[src/rtl/kbd_display_ctrl.sv]
// PS/2 keyboard front end: make/break decoding, modifier tracking, ASCII
// adjustment, a BCD press counter and seven-segment (active-low gfedcba) drive.
//
// Parameters:
//   CNT_DIGITS       number of BCD digits in the press counter (1..4)
//   BLANK_ON_RELEASE 1: HEX0..HEX3 blank while no key is held; 0: hold last
//
// Ports:
//   clk        single clock, all state on the rising edge
//   clrn       synchronous active-low reset
//   scan_valid one-cycle strobe for a received PS/2 byte
//   scan_code  received byte
//   ascii_in   unshifted ASCII for scan_code from an external ROM
//   ascii_out  registered, modifier-adjusted ASCII of the held key
//   shift      either Shift key held
//   capslock   Caps Lock toggle state
//   key_held   a non-modifier key is currently down
//   HEX0/HEX1  scan code low/high nibble glyphs
//   HEX2/HEX3  ascii_out low/high nibble glyphs
//   hex_cnt    press counter glyphs, digit 0 in bits [6:0]
//
// Build option: define KBD_DISP_LZ_BLANK_EN to blank leading zero digits of
// the press counter (digit 0 is always shown).

module kbd_display_ctrl #(
    parameter int CNT_DIGITS       = 2,
    parameter int BLANK_ON_RELEASE = 1
) (
    input  logic                      clk,
    input  logic                      clrn,
    input  logic                      scan_valid,
    input  logic [7:0]                scan_code,
    input  logic [7:0]                ascii_in,
    output logic [7:0]                ascii_out,
    output logic                      shift,
    output logic                      capslock,
    output logic                      key_held,
    output logic [6:0]                HEX0,
    output logic [6:0]                HEX1,
    output logic [6:0]                HEX2,
    output logic [6:0]                HEX3,
    output logic [7*CNT_DIGITS-1:0]   hex_cnt
);

    typedef enum logic [1:0] {
        IDLE    = 2'd0,
        BRK     = 2'd1,
        EXT     = 2'd2,
        EXT_BRK = 2'd3
    } state_t;

    localparam logic [7:0] CODE_BRK  = 8'hF0;
    localparam logic [7:0] CODE_EXT  = 8'hE0;
    localparam logic [7:0] CODE_LSH  = 8'h12;
    localparam logic [7:0] CODE_RSH  = 8'h59;
    localparam logic [7:0] CODE_CAPS = 8'h58;
    localparam logic [6:0] SEG_OFF   = 7'h7F;

    state_t state, state_nxt;

    logic [7:0]              held_code;
    logic                    shift_l, shift_r;
    logic                    caps_held;
    logic [4*CNT_DIGITS-1:0] cnt, cnt_nxt;

    // Decoded events for the current byte
    logic is_make, is_brk, ext_ctx;
    logic is_lsh, is_rsh, is_caps, is_mod;
    logic new_key, rel_key;
    logic [7:0] ascii_adj;

    function automatic logic [6:0] seg7(input logic [3:0] n);
        logic [6:0] s;
        unique case (n)
            4'h0: s = 7'b1000000;
            4'h1: s = 7'b1111001;
            4'h2: s = 7'b0100100;
            4'h3: s = 7'b0110000;
            4'h4: s = 7'b0011001;
            4'h5: s = 7'b0010010;
            4'h6: s = 7'b0000010;
            4'h7: s = 7'b1111000;
            4'h8: s = 7'b0000000;
            4'h9: s = 7'b0010000;
            4'hA: s = 7'b0001000;
            4'hB: s = 7'b0000011;
            4'hC: s = 7'b1000110;
            4'hD: s = 7'b0100001;
            4'hE: s = 7'b0000110;
            default: s = 7'b0001110;
        endcase
        return s;
    endfunction

    // Shift/Caps adjustment of the unshifted ROM character
    function automatic logic [7:0] adj_ascii(
        input logic [7:0] a,
        input logic       sh,
        input logic       cl
    );
        logic [7:0] r;
        r = a;
        if (a >= 8'h61 && a <= 8'h7A) begin
            if (sh ^ cl) r = a - 8'h20;
        end else if (sh) begin
            case (a)
                "0":  r = ")";
                "1":  r = "!";
                "2":  r = "@";
                "3":  r = "#";
                "4":  r = "$";
                "5":  r = "%";
                "6":  r = "^";
                "7":  r = "&";
                "8":  r = "*";
                "9":  r = "(";
                "-":  r = "_";
                "=":  r = "+";
                8'h60: r = "~";
                "[":  r = "{";
                "]":  r = "}";
                8'h5C: r = "|";
                ";":  r = ":";
                8'h27: r = 8'h22;
                ",":  r = "<";
                ".":  r = ">";
                "/":  r = "?";
                default: r = a;
            endcase
        end
        return r;
    endfunction

    always_ff @(posedge clk) begin
        if (!clrn) state <= IDLE;
        else       state <= state_nxt;
    end

    always_comb begin
        state_nxt = state;
        is_make   = 1'b0;
        is_brk    = 1'b0;
        ext_ctx   = (state == EXT) || (state == EXT_BRK);
        if (scan_valid) begin
            unique case (state)
                IDLE: begin
                    if (scan_code == CODE_BRK)      state_nxt = BRK;
                    else if (scan_code == CODE_EXT) state_nxt = EXT;
                    else                            is_make   = 1'b1;
                end
                EXT: begin
                    if (scan_code == CODE_BRK) begin
                        state_nxt = EXT_BRK;
                    end else begin
                        state_nxt = IDLE;
                        is_make   = 1'b1;
                    end
                end
                BRK, EXT_BRK: begin
                    state_nxt = IDLE;
                    is_brk    = 1'b1;
                end
                default: state_nxt = IDLE;
            endcase
        end

        // Modifiers are only recognised without the E0 prefix
        is_lsh  = !ext_ctx && (scan_code == CODE_LSH);
        is_rsh  = !ext_ctx && (scan_code == CODE_RSH);
        is_caps = !ext_ctx && (scan_code == CODE_CAPS);
        is_mod  = is_lsh || is_rsh || is_caps;

        new_key = is_make && !is_mod && (scan_code != held_code);
        rel_key = is_brk && !is_mod && (scan_code == held_code);

        ascii_adj = ext_ctx ? 8'h00 : adj_ascii(ascii_in, shift, capslock);
    end

    // BCD increment; all-9s rolls over to all-0s
    always_comb begin
        logic carry;
        logic [3:0] d;
        cnt_nxt = cnt;
        carry   = 1'b1;
        for (int i = 0; i < CNT_DIGITS; i++) begin
            d = cnt[4*i +: 4];
            if (carry) begin
                if (d == 4'd9) begin
                    cnt_nxt[4*i +: 4] = 4'd0;
                end else begin
                    cnt_nxt[4*i +: 4] = d + 4'd1;
                    carry = 1'b0;
                end
            end
        end
    end

    always_ff @(posedge clk) begin
        if (!clrn) begin
            held_code <= 8'h00;
            key_held  <= 1'b0;
            shift_l   <= 1'b0;
            shift_r   <= 1'b0;
            capslock  <= 1'b0;
            caps_held <= 1'b0;
            ascii_out <= 8'h00;
            cnt       <= '0;
        end else begin
            if (is_make && is_lsh) shift_l <= 1'b1;
            if (is_brk  && is_lsh) shift_l <= 1'b0;
            if (is_make && is_rsh) shift_r <= 1'b1;
            if (is_brk  && is_rsh) shift_r <= 1'b0;

            // Typematic repeats of Caps Lock arrive while it is held
            if (is_make && is_caps) begin
                caps_held <= 1'b1;
                if (!caps_held) capslock <= ~capslock;
            end
            if (is_brk && is_caps) caps_held <= 1'b0;

            if (new_key) begin
                held_code <= scan_code;
                key_held  <= 1'b1;
                ascii_out <= ascii_adj;
                cnt       <= cnt_nxt;
            end else if (rel_key) begin
                key_held  <= 1'b0;
            end
        end
    end

    assign shift = shift_l | shift_r;

    logic blank;
    assign blank = (BLANK_ON_RELEASE != 0) && !key_held;

    assign HEX0 = blank ? SEG_OFF : seg7(held_code[3:0]);
    assign HEX1 = blank ? SEG_OFF : seg7(held_code[7:4]);
    assign HEX2 = blank ? SEG_OFF : seg7(ascii_out[3:0]);
    assign HEX3 = blank ? SEG_OFF : seg7(ascii_out[7:4]);

    always_comb begin
        logic [3:0] d;
`ifdef KBD_DISP_LZ_BLANK_EN
        logic seen;
        seen = 1'b0;
`endif
        hex_cnt = '0;
        for (int i = CNT_DIGITS - 1; i >= 0; i--) begin
            d = cnt[4*i +: 4];
`ifdef KBD_DISP_LZ_BLANK_EN
            if (d != 4'd0 || i == 0) seen = 1'b1;
            hex_cnt[7*i +: 7] = seen ? seg7(d) : SEG_OFF;
`else
            hex_cnt[7*i +: 7] = seg7(d);
`endif
        end
    end

endmodule

[config.mk]
export PLATFORM = ihp-sg13g2
export DESIGN_NAME = kbd_display_ctrl
export DESIGN_NICKNAME = d
export VERILOG_FILES = /design/src/rtl/kbd_display_ctrl.sv
export SDC_FILE = /design/constraint.sdc
export NUM_CORES = 1
export LEC_CHECK = 0
export ABC_AREA = 1
export BUFFER_PORTS_ARGS = -buffer_cell sg13g2_buf_4
export CORE_MARGIN = 24
export CORE_UTILIZATION = 50
export CTS_BUF_LIST = sg13g2_buf_16
export DETAILED_ROUTE_END_ITERATION = 16
export GPL_ROUTABILITY_DRIVEN = 0
export PLACE_DENSITY = 0.75
export SYNTH_ARGS = -nofsm -noshare
export SYNTH_HDL_FRONTEND = slang
export SYNTH_SLANG_ARGS = --single-unit
[constraint.sdc]
create_clock -name clk -period 1.6 [get_ports clk]
set_input_delay 0.08 -clock clk [delete_from_list [all_inputs] [get_ports clk]]
set_output_delay 0.08 -clock clk [all_outputs]
set_load 0.02 [all_outputs]
Word-level counts from Yosys, hierarchy flattened
Memories as Yosys holds them, arrays and structs flattened. A register that Yosys moved wholly into a read port is not among the register bits.
Cells that the tools add are included.
Cells by class
  divide/modulo/power cells: 0
  mux-type cells: 37
  shifts and indexed selects: 0
  multipliers: 0
  $lt $le $gt $ge: 2
  $add $sub $neg: 3
  reductions and logical operators: 28
  bitwise logic cells: 5
  eq/ne operators: 34
Operator list (count)
  8-bit case mux with 21 select lines: 1
  8-bit by 6-bit == test with 1-bit output, second input constant: 17
  4-bit two-way mux: 14
  8-bit by 7-bit == test with 1-bit output, second input constant: 6
  8-bit two-way mux: 4
  7-bit two-way mux: 4
  8-bit == test, second input constant: 2
  1-bit logical AND: 14
  1-bit two-way mux: 9
  4-bit by 1-bit adder with 4-bit output, second input constant: 2
  4-bit == test, second input constant: 2
  8-bit by 5-bit == test with 1-bit output, second input constant: 1
  8-bit == test: 1
  8-bit by 7-bit greater-or-equal comparator with 1-bit output, second input constant: 1
  8-bit by 7-bit <= comparator with 1-bit output, second input constant: 1
  8-bit != test: 1
  2-bit OR reduction: 4
  8-bit by 6-bit subtractor with 8-bit output, second input constant: 1
  2-bit two-way mux: 3
  2-bit case mux with 3 select lines: 1
  2-bit AND reduction: 3
  2-bit == test, second input constant: 2
  1-bit logical OR: 3
  3-bit != test, second input constant: 1
  other kinds (8): 11
Word-level totals
  output and inout port bits: 53
  bits in writable memories: 0
  flip-flop bits (word level): 31
  memory bits (read-only): 672
  input port bits: 19
  bits in latches: 0
  memories: 6
Memories
  (no name shown): words 16, bits a word 7, rd ports 1, clocked after memory_dff 1, write ports 0, line 74  | unique case (n)
  (no name shown): words 16, bits a word 7, rd ports 1, clocked after memory_dff 1, write ports 0, line 74
  (no name shown): words 16, bits a word 7, rd ports 1, clocked after memory_dff 1, write ports 0, line 74
  (no name shown): words 16, bits a word 7, rd ports 1, clocked after memory_dff 1, write ports 0, line 74
  (no name shown): words 16, bits a word 7, rd ports 1, clocked after memory_dff 1, write ports 0, line 74
  (no name shown): words 16, bits a word 7, rd ports 1, clocked after memory_dff 1, write ports 0, line 74

Longest topological paths before layout
Gate-level depths: netlist of the first run.
  depth after elaboration: 12
  mapped depth: 19
  mapped depth without buffers: 19

Worst setup path before layout of the first run
OpenSTA, ideal clock, no wires.
  path kind: reg-to-reg
  start: reg state[1]
  end: reg hex_cnt[3] (netlist name)
  arrival: 1.373 ns
  path buffers: 3
  stages on the path, launching flop included: 19
  data required time: 1.481 ns
  slack: 0.108 ns
  library setup time: 0.119 ns
  period minus slack after synthesis: 1.492 ns
  cells stage by stage: dfrbpq_1 buf_16 inv_16 nand4_1 nor2_1 nand4_1 nand2b_2 nor2_2 nand2_2 buf_8 buf_8 nand2_1 o21ai_1 nand2_2 nor2_2 nand2_2 nor2_1 nor2b_1 nand2_1
On the way
  word-level cells in the longest chain between the ends: 11
  elaborated cells on any way between the ends: 17
Ends and longest elaborated chain
  start: declaration: line 59  | state_t state, state_nxt;
  start signal: assignment: line 136  | else state <= state_nxt;
  2-bit == test, on equally long branches: line 143, 145
  1-bit logical OR: line 143  | ext_ctx = (state == EXT) || (state == EXT_BRK);
  1-bit logical NOT: line 168, 169, 170
  1-bit logical AND, on equally long branches: line 168, 169
  1-bit logical OR (2 in series): line 171  | is_mod = is_lsh || is_rsh || is_caps;
  1-bit logical NOT: line 173  | new_key = is_make && !is_mod && (scan_code != held_code);
  1-bit logical AND (*) (2 in series): line 173
  4-bit two-way mux (no source line) (*) (2 in series)
Every way passes the cells marked *; elsewhere a longest branch is shown, timed or not.
A chain may end at the register's enable or synchronous reset.

Worst setup path in the final report of the first run
  start: reg state[1]
  end: reg hex_cnt[7] (netlist name)
On the way
  word-level cells in the longest chain between the ends: 12
  elaborated cells on any way between the ends: 18
Ends and longest elaborated chain (line)
  2-bit == test, on equally long branches: 143, 145
  1-bit logical OR: 143
  1-bit logical NOT: 168, 169, 170
  1-bit logical AND, on equally long branches: 168, 169
  1-bit logical OR (2 in series): 171
  1-bit logical NOT: 173
  1-bit logical AND (*) (2 in series): 173
  2-bit AND reduction (no source line) (*)
  4-bit two-way mux (no source line) (*) (2 in series)
Marks and branches as above.

==> results of run 1 <==
## synth_stat cells
cell,number,area share
a21o_1,2,0.0029
a21oi_1,44,0.046
a21oi_2,7,0.012
a221oi_1,1,0.0017
a22oi_1,4,0.0050
and2_1,5,0.0052
buf_1,5,0.0042
buf_16,1,0.0052
buf_2,4,0.0042
buf_4,2,0.0034
buf_8,4,0.011
dfrbpq_1,73,0.41
inv_1,59,0.037
inv_16,1,0.0040
inv_2,13,0.011
inv_4,3,0.0038
inv_8,1,0.0021
nand2_1,165,0.14
nand2_2,30,0.038
nand2b_1,45,0.047
nand2b_2,2,0.0034
nand3_1,33,0.035
nand3b_1,3,0.0044
nand4_1,10,0.013
nor2_1,58,0.049
nor2_2,13,0.016
nor2b_1,7,0.0073
nor2b_2,3,0.0044
nor3_1,9,0.0094
nor3_2,2,0.0038
nor4_1,3,0.0038
nor4_2,1,0.0025
o21ai_1,21,0.022
tiehi,1,0.00084
xnor2_1,10,0.017
xor2_1,8,0.013
## cell usage in the layout (no fill, tap or decap), types with 2 or more instances in the layout
master,instances
a21o_1,2
a21oi_1,27
a21oi_2,24
a22oi_1,4
and2_1,5
buf_1,77
buf_16,19
buf_2,20
buf_4,73
buf_8,16
dfrbpq_1,71
dfrbpq_2,2
inv_1,62
inv_2,14
inv_4,5
inv_8,2
nand2_1,122
nand2_2,73
nand2b_1,43
nand2b_2,4
nand3_1,33
nand3b_1,3
nand4_1,10
nor2_1,44
nor2_2,27
nor2b_1,6
nor2b_2,4
nor3_1,5
nor3_2,6
nor4_1,2
nor4_2,2
o21ai_1,21
tiehi,73
xnor2_1,10
xor2_1,8
## routing by layer
layer   vias up  global-route usage
Metal1     2581                   -
Metal2     2289               0.209
Metal3      197               0.102
Metal4        2             0.00242
Metal5        -                   0
## stage by stage
step / util / TNS (ns) / total power (uW) / hold WS (ns) / cell area, um^2
2_1_floorplan: - / 0 / 3100 / 0.203 / 9170
6_report: 0.736 / -3.32 / 5670 / 0.101 / 12400
4_1_cts: 0.669 / -0.0717 / 5550 / 0.0881 / 11300
3_3_place_gp: 0.607 / -0.730 / 3320 / 0.271 / 10200
5_1_grt: 0.736 / -7.48 / 5840 / 0.118 / 12400
3_5_place_dp: 0.607 / -1.90 / 3340 / 0.279 / 10200
## cell type report
type / instances / area (um^2) / share of cell area
multi-input combinational: 486 / 4680 / 0.377
sequential: 73 / 3580 / 0.289
timing repair buffer: 188 / 2270 / 0.183
clock buffer: 17 / 771 / 0.0622
tie: 73 / 530 / 0.0428
inverter: 77 / 526 / 0.0425
clock inverter: 7 / 38.1 / 0.00308
## cell families (layout without fill, tap and decap cells)
group                  Yosys count  count (layout)  synth area share
AO/OA/AOI/OAI                   79              79            0.0896
flip-flops                      73              73             0.414
other                            1              73          0.000839
buffers and inverters           93             289            0.0858
XOR/XNOR                        18              18            0.0302
AND/OR/NAND/NOR                389             389             0.380
## timing repair
action,in CTS,in global routing
setup endpoints to repair,37,42
pin swaps,12,68
setup buffers,20,68
gates cloned,0,0
resized for setup,17,117
## worst max-delay path by stage
stage                  from         end  slack, ns  cells after the start
2_1_floorplan      state[1]  hex_cnt[3]       0.11                     18
3_5_place_dp       state[1]  hex_cnt[8]      -0.13                     14
4_1_cts            state[1]  hex_cnt[7]      -0.04                     16
6_report           state[1]  hex_cnt[7]      -0.14                     15
5_1_grt            state[1]  hex_cnt[7]      -0.25                     13
3_3_place_gp   held_code[6]   flip-flop      -0.08                     13
## worst min-delay path, stage by stage
cell and delay, ns:
buf_4 0.07, nand4_1 0.05, a21oi_1 0.06
## report_power, final
group	switching, uW	internal (uW)
registers	32.0	2640
logic	444	373
clock network	633	1540
total	1110	4560
==> impl_metrics.toml, run 1 <==
[outcome]
outcome = "finished with violations"
violations = "fanout limit, setup timing"

[place]
dp_cells = 811
port_buffers = 71
dpl.hpwl_um = 13500
place_ws_ns = -0.129

[final_layout]
fillers = 757
drive_above_1_share = 0.317
instances_no_fill = 921
synthToLayoutAreaGrowth_pct = 43.3
final_nets = 935
antenna_cells = 0

[synthesis]
synth_seq_cells = 73
synth_cell_types = 36
syn_area_mm2 = 0.00865
synth_warnings = 1
syn_inst = 653
ys_seq_area_frac = 0.414
syn_area_per_cell_um2 = 13.2

[floorplan]
io_pins = 72
initial_core_util = 0.513
core_area_mm2 = 0.0168
tap_cells = 0
die-area_mm2 = 0.0322
die_h_um = 180
fp.dieW_um = 180
num_rows = 34

[setup_path]
reg2reg_to = "hex_cnt[7]"
worst_path_max_delay_cell = "dfrbpq_2"
reg2regPathDepth = 15
crit_type = "reg2reg"
crit_path_max_incr_delay_ns = 0.19
path_common_cell = "nand2_1"
r2r_slack_ns = -0.14
critPathMaxFanout = 5
cp_cell_sequence = "buf_8, buf_2, nor4_2, nand2b_2, nor2_2, buf_8, nand3_1, nand2_1, nand2_1, nand2_2, buf_1, nand2_2, a21oi_2, nand2_1, nand2_1"
path_buf_inv = 4
crit_required_ns = 1.68
critPathTopFamily = "simple AND/OR/NAND/NOR gates"
crit_path_end_kind = "flip-flop"
crit_arrival_ns = 1.82
r2r_start = "state[1]"
cp-start-kind = "flip-flop"

[route]
route.metal4.wl_um = 1090
vias = 5069
top_layer = "Metal5"
wl_metal3_um = 7300
wl_um = 19900
drtAntennaViolNets = 0
wire_per_inst_um = 21.6
viasPerCell = 5.50
drc = 0
dr.first_iter.drc_count = 330
drtPass1Iterations = 5
drt-metal2-wl_um = 11400

[clock_tree]
worstSkewPairLatency_ns = 0.22
cts_tree = "built"
clkTransAtPathRegs_ns = 0.02
root_buffer = "buf_16"
clock-sinks = 73
numCtsBuffers = 17
postCtsHoldBufs = 0
cts-htree-levels = 4
clk_path_buf_depth = 2

[sta]
rsz0062_at_grt = "yes"
drv_fanout = 1
relSlewSlack = 0.902
tightest_slew_ns = 0.247
fmax_ghz = 0.576
setup_viol = 39
hold_viol = 0
fin_crit_sh = 1.09
finClkSkew_ns = 0.0198
worst_slack_ns = -0.137
final_max_slew_viol_count = 0
min_period_ns = 1.74

[power]
pwr_density_cell_mw_per_mm2 = 457
leakage_uw = 0.381
peakVddDrop_uv = 27400

[worst_hold_path]
hold_path_class = "in2reg"
holdPathStages = 3
hold_start = "scan_valid"
hold-path-endpoint = "state[1]"

[global_route]
grt_overflow_total = 0
grt_pass1_vias = 4562
grt_max_degree = 17
gr-usage-all-layers = 0.0751
grt_pass1_wl_um = 28000
antenna_found_initial = 0

[run]
drv_cap = 0
(Power assumes the default switching activity.)
==> inputs of run 2 (changes only) <==
--- a/config.mk
+++ b/config.mk
@@ -9,7 +9,7 @@
 export BUFFER_PORTS_ARGS = -buffer_cell sg13g2_buf_4
 export CORE_MARGIN = 24
 export CORE_UTILIZATION = 50
-export CTS_BUF_LIST = sg13g2_buf_16
+export CTS_BUF_LIST = sg13g2_buf_4 sg13g2_buf_8
 export DETAILED_ROUTE_END_ITERATION = 16
 export GPL_ROUTABILITY_DRIVEN = 0
 export PLACE_DENSITY = 0.75
==> run 2 against run 1 <==
Compared with the run above: the flow still finishes with violations (fanout limit, setup timing); largest power group unchanged; final cell count shrank 1.7%; clock skew shrank 0.015 ns; first-iteration DRC count shrank 9.7%; clock power shrank 42%; via count shrank 3.3%; sequential share of layout area grew 1.6 points; cell area shrank 5.3%; routed wire length shrank 5.8%; flip-flop and latch count is the same; worst hold slack lost 0.053 ns; critical endpoint unchanged; utilization shrank 3.9 points.
==> impl_metrics.toml, run 2 (same netlist as run 1, synthesis figures left out) <==
[floorplan]
tap_cells = 0
num_rows = 34
io_pins = 72
initial_core_util = 0.513
die-area_mm2 = 0.0322
die_h_um = 180
core_area_mm2 = 0.0168
fp.dieW_um = 180

[clock_tree]
clkTransAtPathRegs_ns = 0.03
root_buffer = "buf_4"
cts_tree = "built"
numCtsBuffers = 17
clock-sinks = 73
worstSkewPairLatency_ns = 0.34
clk_path_buf_depth = 2
cts-htree-levels = 4

[place]
port_buffers = 71
place_area_mm2 = 0.0102
dpl.hpwl_um = 13500

[sta]
drv_fanout = 1
min_period_ns = 1.73
tightest_slew_ns = 0.271
relSlewSlack = 0.892
setup_viol = 29
final_max_slew_viol_count = 0
tns_ns = -1.42
worst_slack_ns = -0.135
fin_crit_sh = 1.08
finClkSkew_ns = 0.00526
rsz0062_at_grt = "yes"
fmax_ghz = 0.576
hold_viol = 0

[setup_path]
crit_arrival_ns = 1.94
critPathMaxFanout = 6
crit_required_ns = 1.81
crit_path_end_kind = "flip-flop"
path_buf_inv = 5
crit_type = "reg2reg"
cp-start-kind = "flip-flop"
worst_path_max_delay_cell = "dfrbpq_2"
crit_path_max_incr_delay_ns = 0.19
cp_cell_sequence = "buf_8, buf_2, nor4_2, nand2b_2, nor2_2, buf_2, nand3_1, buf_4, nand2_2, nand2_2, nand2_2, nor2_2, inv_1, nand2_2, nand3_1, nand2_1"
path_common_cell = "nand2_2"
critPathTopFamily = "simple AND/OR/NAND/NOR gates"

[route]
wl_metal3_um = 6950
drtPass1Iterations = 4
top_layer = "Metal5"
viasPerCell = 5.42
wl_um = 18700
wire_per_inst_um = 20.7
drtAntennaViolNets = 0
dr.first_iter.drc_count = 298
drc = 0
vias = 4904
drt-metal2-wl_um = 10800
route.metal4.wl_um = 949

[power]
pwr_density_cell_mw_per_mm2 = 402
peakVddDrop_uv = 9460
leakage_uw = 0.401

[global_route]
grt_pass1_wl_um = 27200
grt_overflow_total = 0
gr-usage-all-layers = 0.0732
antenna_found_initial = 0
grt_pass1_vias = 4480
grt_max_degree = 17

[final_layout]
final_cell_mix = "nand2_1 (129), buf_4 (75), tiehi (73)"
antenna_cells = 0
synthToLayoutAreaGrowth_pct = 35.7
fillers = 818
drive_above_1_share = 0.294
layout_commonest_cell = "nand2_1"
final_nets = 919
design_area_mm2 = 0.0117

[run]
drv_cap = 0

[outcome]
violations = "fanout limit, setup timing"
outcome = "finished with violations"

[worst_hold_path]
hold_path_class = "in2reg"
-- run 2: timing repair --
action,in CTS,in global routing
setup endpoints to repair,38,43
setup buffers,17,54
hold buffers,2,0
hold endpoints to repair,2,0
pin swaps,6,48
gates resized for setup,9,93
-- run 2: power by group --
| part | total, uW | internal [uW] | switching, uW |
|---|---|---|---|
| clock network | 1270 | 766 | 506 |
| logic | 781 | 353 | 428 |
| registers | 2670 | 2640 | 31.7 |
| total | 4720 | 3760 | 965 |
-- run 2: final timing paths --
kind | startpoint | endpoint | slack [ns] | cells after the start
min | scan_code[0] | shift_r | 0.05 | 4
max reg2reg | state[1] | hex_cnt[7] | -0.13 | 16
min reg2reg | shift_l | shift_l | 0.30 | 2
max | state[1] | hex_cnt[7] | -0.13 | 16
-- run 2: routing by layer --
| metal | up-vias | track usage |
|---|---|---|
| Metal1 | 2540 | - |
| Metal5 | - | 0 |
| Metal3 | 174 | 0.100 |
| Metal4 | 4 | 0.00498 |
| Metal2 | 2186 | 0.200 |
-- run 2: cell type report --
type | instances | area (um^2) | share of cell area
clock inverters | 7 | 38.1 | 0.00325
inverters | 77 | 515 | 0.0439
flip-flops and latches | 73 | 3580 | 0.305
multi-input cells | 486 | 4620 | 0.393
tie cells | 73 | 530 | 0.0451
clock buffers | 17 | 392 | 0.0334
repair buffers | 172 | 2070 | 0.176
-- run 2: worst min-delay path: cells and delay by family --
kind | cells | cell delay [ns]
buffers and inverters | 1 | 0.07
AOI/OAI and AO/OA | 1 | 0.08
and+or+nand+nor | 2 | 0.12
-- run 2: stage by stage --
stage                util  hold slack (ns)  total power (uW)  setup WS [ns]  std cells
floorplan               -            0.203              3100          0.108        725
global placement    0.607            0.271              3320        -0.0752        811
detailed placement  0.607            0.279              3340         -0.129        811
CTS                 0.644           0.0352              4630        -0.0515        853
global route        0.697           0.0275              4900         -0.278        905
finish              0.697           0.0483              4720         -0.135        905
==> inputs of run 3 (changes only) <==
--- a/config.mk
+++ b/config.mk
@@ -8,11 +8,11 @@
 export ABC_AREA = 1
 export BUFFER_PORTS_ARGS = -buffer_cell sg13g2_buf_4
 export CORE_MARGIN = 24
-export CORE_UTILIZATION = 50
+export CORE_UTILIZATION = 47
 export CTS_BUF_LIST = sg13g2_buf_4 sg13g2_buf_8
 export DETAILED_ROUTE_END_ITERATION = 16
 export GPL_ROUTABILITY_DRIVEN = 0
-export PLACE_DENSITY = 0.75
+export PLACE_DENSITY = 0.71
 export SYNTH_ARGS = -nofsm -noshare
 export SYNTH_HDL_FRONTEND = slang
 export SYNTH_SLANG_ARGS = --single-unit
==> run 3 against run 2 <==
Compared with the run above: the run still ends with fanout limit, setup timing unresolved; critical path depth unchanged; critical path type unchanged; setup slack better by 0.055 ns; flip-flop and latch count is the same; non-clock buffer count up 8.
==> impl_metrics.toml, run 3 (same netlist as run 1, synthesis figures left out) <==
[power]
peakVddDrop_uv = 4980
leakage_uw = 0.449
pwr_density_cell_mw_per_mm2 = 395

[clock_tree]
numCtsBuffers = 17
worstSkewPairLatency_ns = 0.33
cts-htree-levels = 4
cts_tree = "built"
clk_path_buf_depth = 2
clock-sinks = 73
root_buffer = "buf_4"
clkTransAtPathRegs_ns = 0.03

[floorplan]
core_area_mm2 = 0.0179
die-area_mm2 = 0.0337
fp.dieW_um = 184
io_pins = 72
num_rows = 35
tap_cells = 0
initial_core_util = 0.483
die_h_um = 184

[worst_hold_path]
hold_start = "scan_code[7]"
hold_path_class = "in2reg"

[final_layout]
final_cell_mix = "nand2_1 (120), nand2_2 (75), buf_4 (74)"
synthToLayoutAreaGrowth_pct = 38.9
drive_above_1_share = 0.320
final_nets = 927
fin_util = 0.671
instances_no_fill = 913
antenna_cells = 0
layout_commonest_cell = "nand2_1"

[global_route]
antenna_found_initial = 0
grt_pass1_vias = 4589
grt_max_degree = 17
grt_pass1_wl_um = 28200
grt_overflow_total = 0
gr-usage-all-layers = 0.0710

[sta]
drv_fanout = 1
tns_ns = -1.59
relSlewSlack = 0.886
setup_viol = 36
worst_slack_ns = -0.0798
fin_crit_sh = 1.05
finClkSkew_ns = 0.00471
hold_viol = 0
rsz0062_at_grt = "yes"
tightest_slew_ns = 0.285
min_period_ns = 1.68
fmax_ghz = 0.595
final_max_slew_viol_count = 0

[route]
viasPerCell = 5.40
vias = 4930
wl_um = 18800
dr.first_iter.drc_count = 326
drtAntennaViolNets = 0
drc = 0
wire_per_inst_um = 20.6
drtPass1Iterations = 4

[setup_path]
crit_path_end_kind = "flip-flop"
critPathMaxFanout = 5
worst_path_max_delay_cell = "dfrbpq_2"
r2r_start = "state[1]"
crit_path_max_incr_delay_ns = 0.19
crit_type = "reg2reg"
cp_cell_sequence = "buf_8, inv_16, nand4_1, nor2_1, nand4_1, nand2b_2, nor2_2, buf_2, nand3_1, xor2_1, nor2_2, buf_8, inv_2, nand2_2, nand3_1, nand2_2"
crit_required_ns = 1.81
cp-start-kind = "flip-flop"
crit_arrival_ns = 1.89
cp-startpoint = "state[1]"

[outcome]
outcome = "finished with violations"
violations = "fanout limit, setup timing"

[run]
drv_cap = 0

[place]
dpl.hpwl_um = 13500
place_ws_ns = -0.104
dp_cells = 815
port_buffers = 71
==> run 3: cell types whose count changed in the layout (fill, tap and decap cells not counted), moves of 4 or more <==
| cell | before | now |
|---|---|---|
| buf_2 | 14 | 18 |
| nor2_1 | 50 | 44 |
| nor2_2 | 21 | 27 |
| nand2_1 | 129 | 120 |
| nand2_2 | 66 | 75 |
==> run 3: cell type report <==
cell class                 count  area (um^2)
fill                         932         5900
multi-input combinational    486         4680
sequential                    73         3580
timing repair buffer         180         2240
inverter                      77          543
tie                           73          530
clock buffer                  17          392
clock inverter                 7         38.1
==> run 3: critical path: cells and delay by family (launching register included) <==
kind	cells	cell delay (ns)
simple gates	10	0.88
buf+inv	5	0.34
flops	1	0.19
xor+xnor	1	0.15
==> run 3: worst paths after layout <==
path / slack, ns / cells after the start / end
worst max-delay path: -0.08 / 16 / hex_cnt[7]
worst min-delay path: 0.04 / 3 / held_code[7]
worst max register to register: -0.08 / 16 / hex_cnt[7]
worst min register to register: 0.29 / 2 / shift_l
==> run 3: repair_timing <==
item / CTS / global route
pin swaps: 20 / 62
hold endpoints to repair: 2 / 1
setup buffers: 31 / 44
resized for setup: 37 / 96
hold buffers: 2 / 1
setup endpoints to repair: 38 / 46
==> run 3: per-layer routing <==
layer / vias up / wire length, um / GRT usage
Metal5: - / 0 / 0
Metal4: 0 / 910 / 0.00267
Metal3: 149 / 7230 / 0.0978
Metal2: 2214 / 10700 / 0.195
Metal1: 2567 / - / -
==> run 3: power by group <==
group	total [uW]	switching (uW)	internal, uW
registers	2670	33.0	2640
clock network	1270	503	765
logic	801	434	367
==> run 3: through the flow <==
stage | hold WS (ns) | total power (uW) | area (um^2)
2_1_floorplan | 0.203 | 3100 | 9170
3_3_place_gp | 0.274 | 3330 | 10300
3_5_place_dp | 0.276 | 3340 | 10300
4_1_cts | 0.0228 | 4670 | 11100
5_1_grt | 0.0341 | 4920 | 12000
6_report | 0.0428 | 4740 | 12000
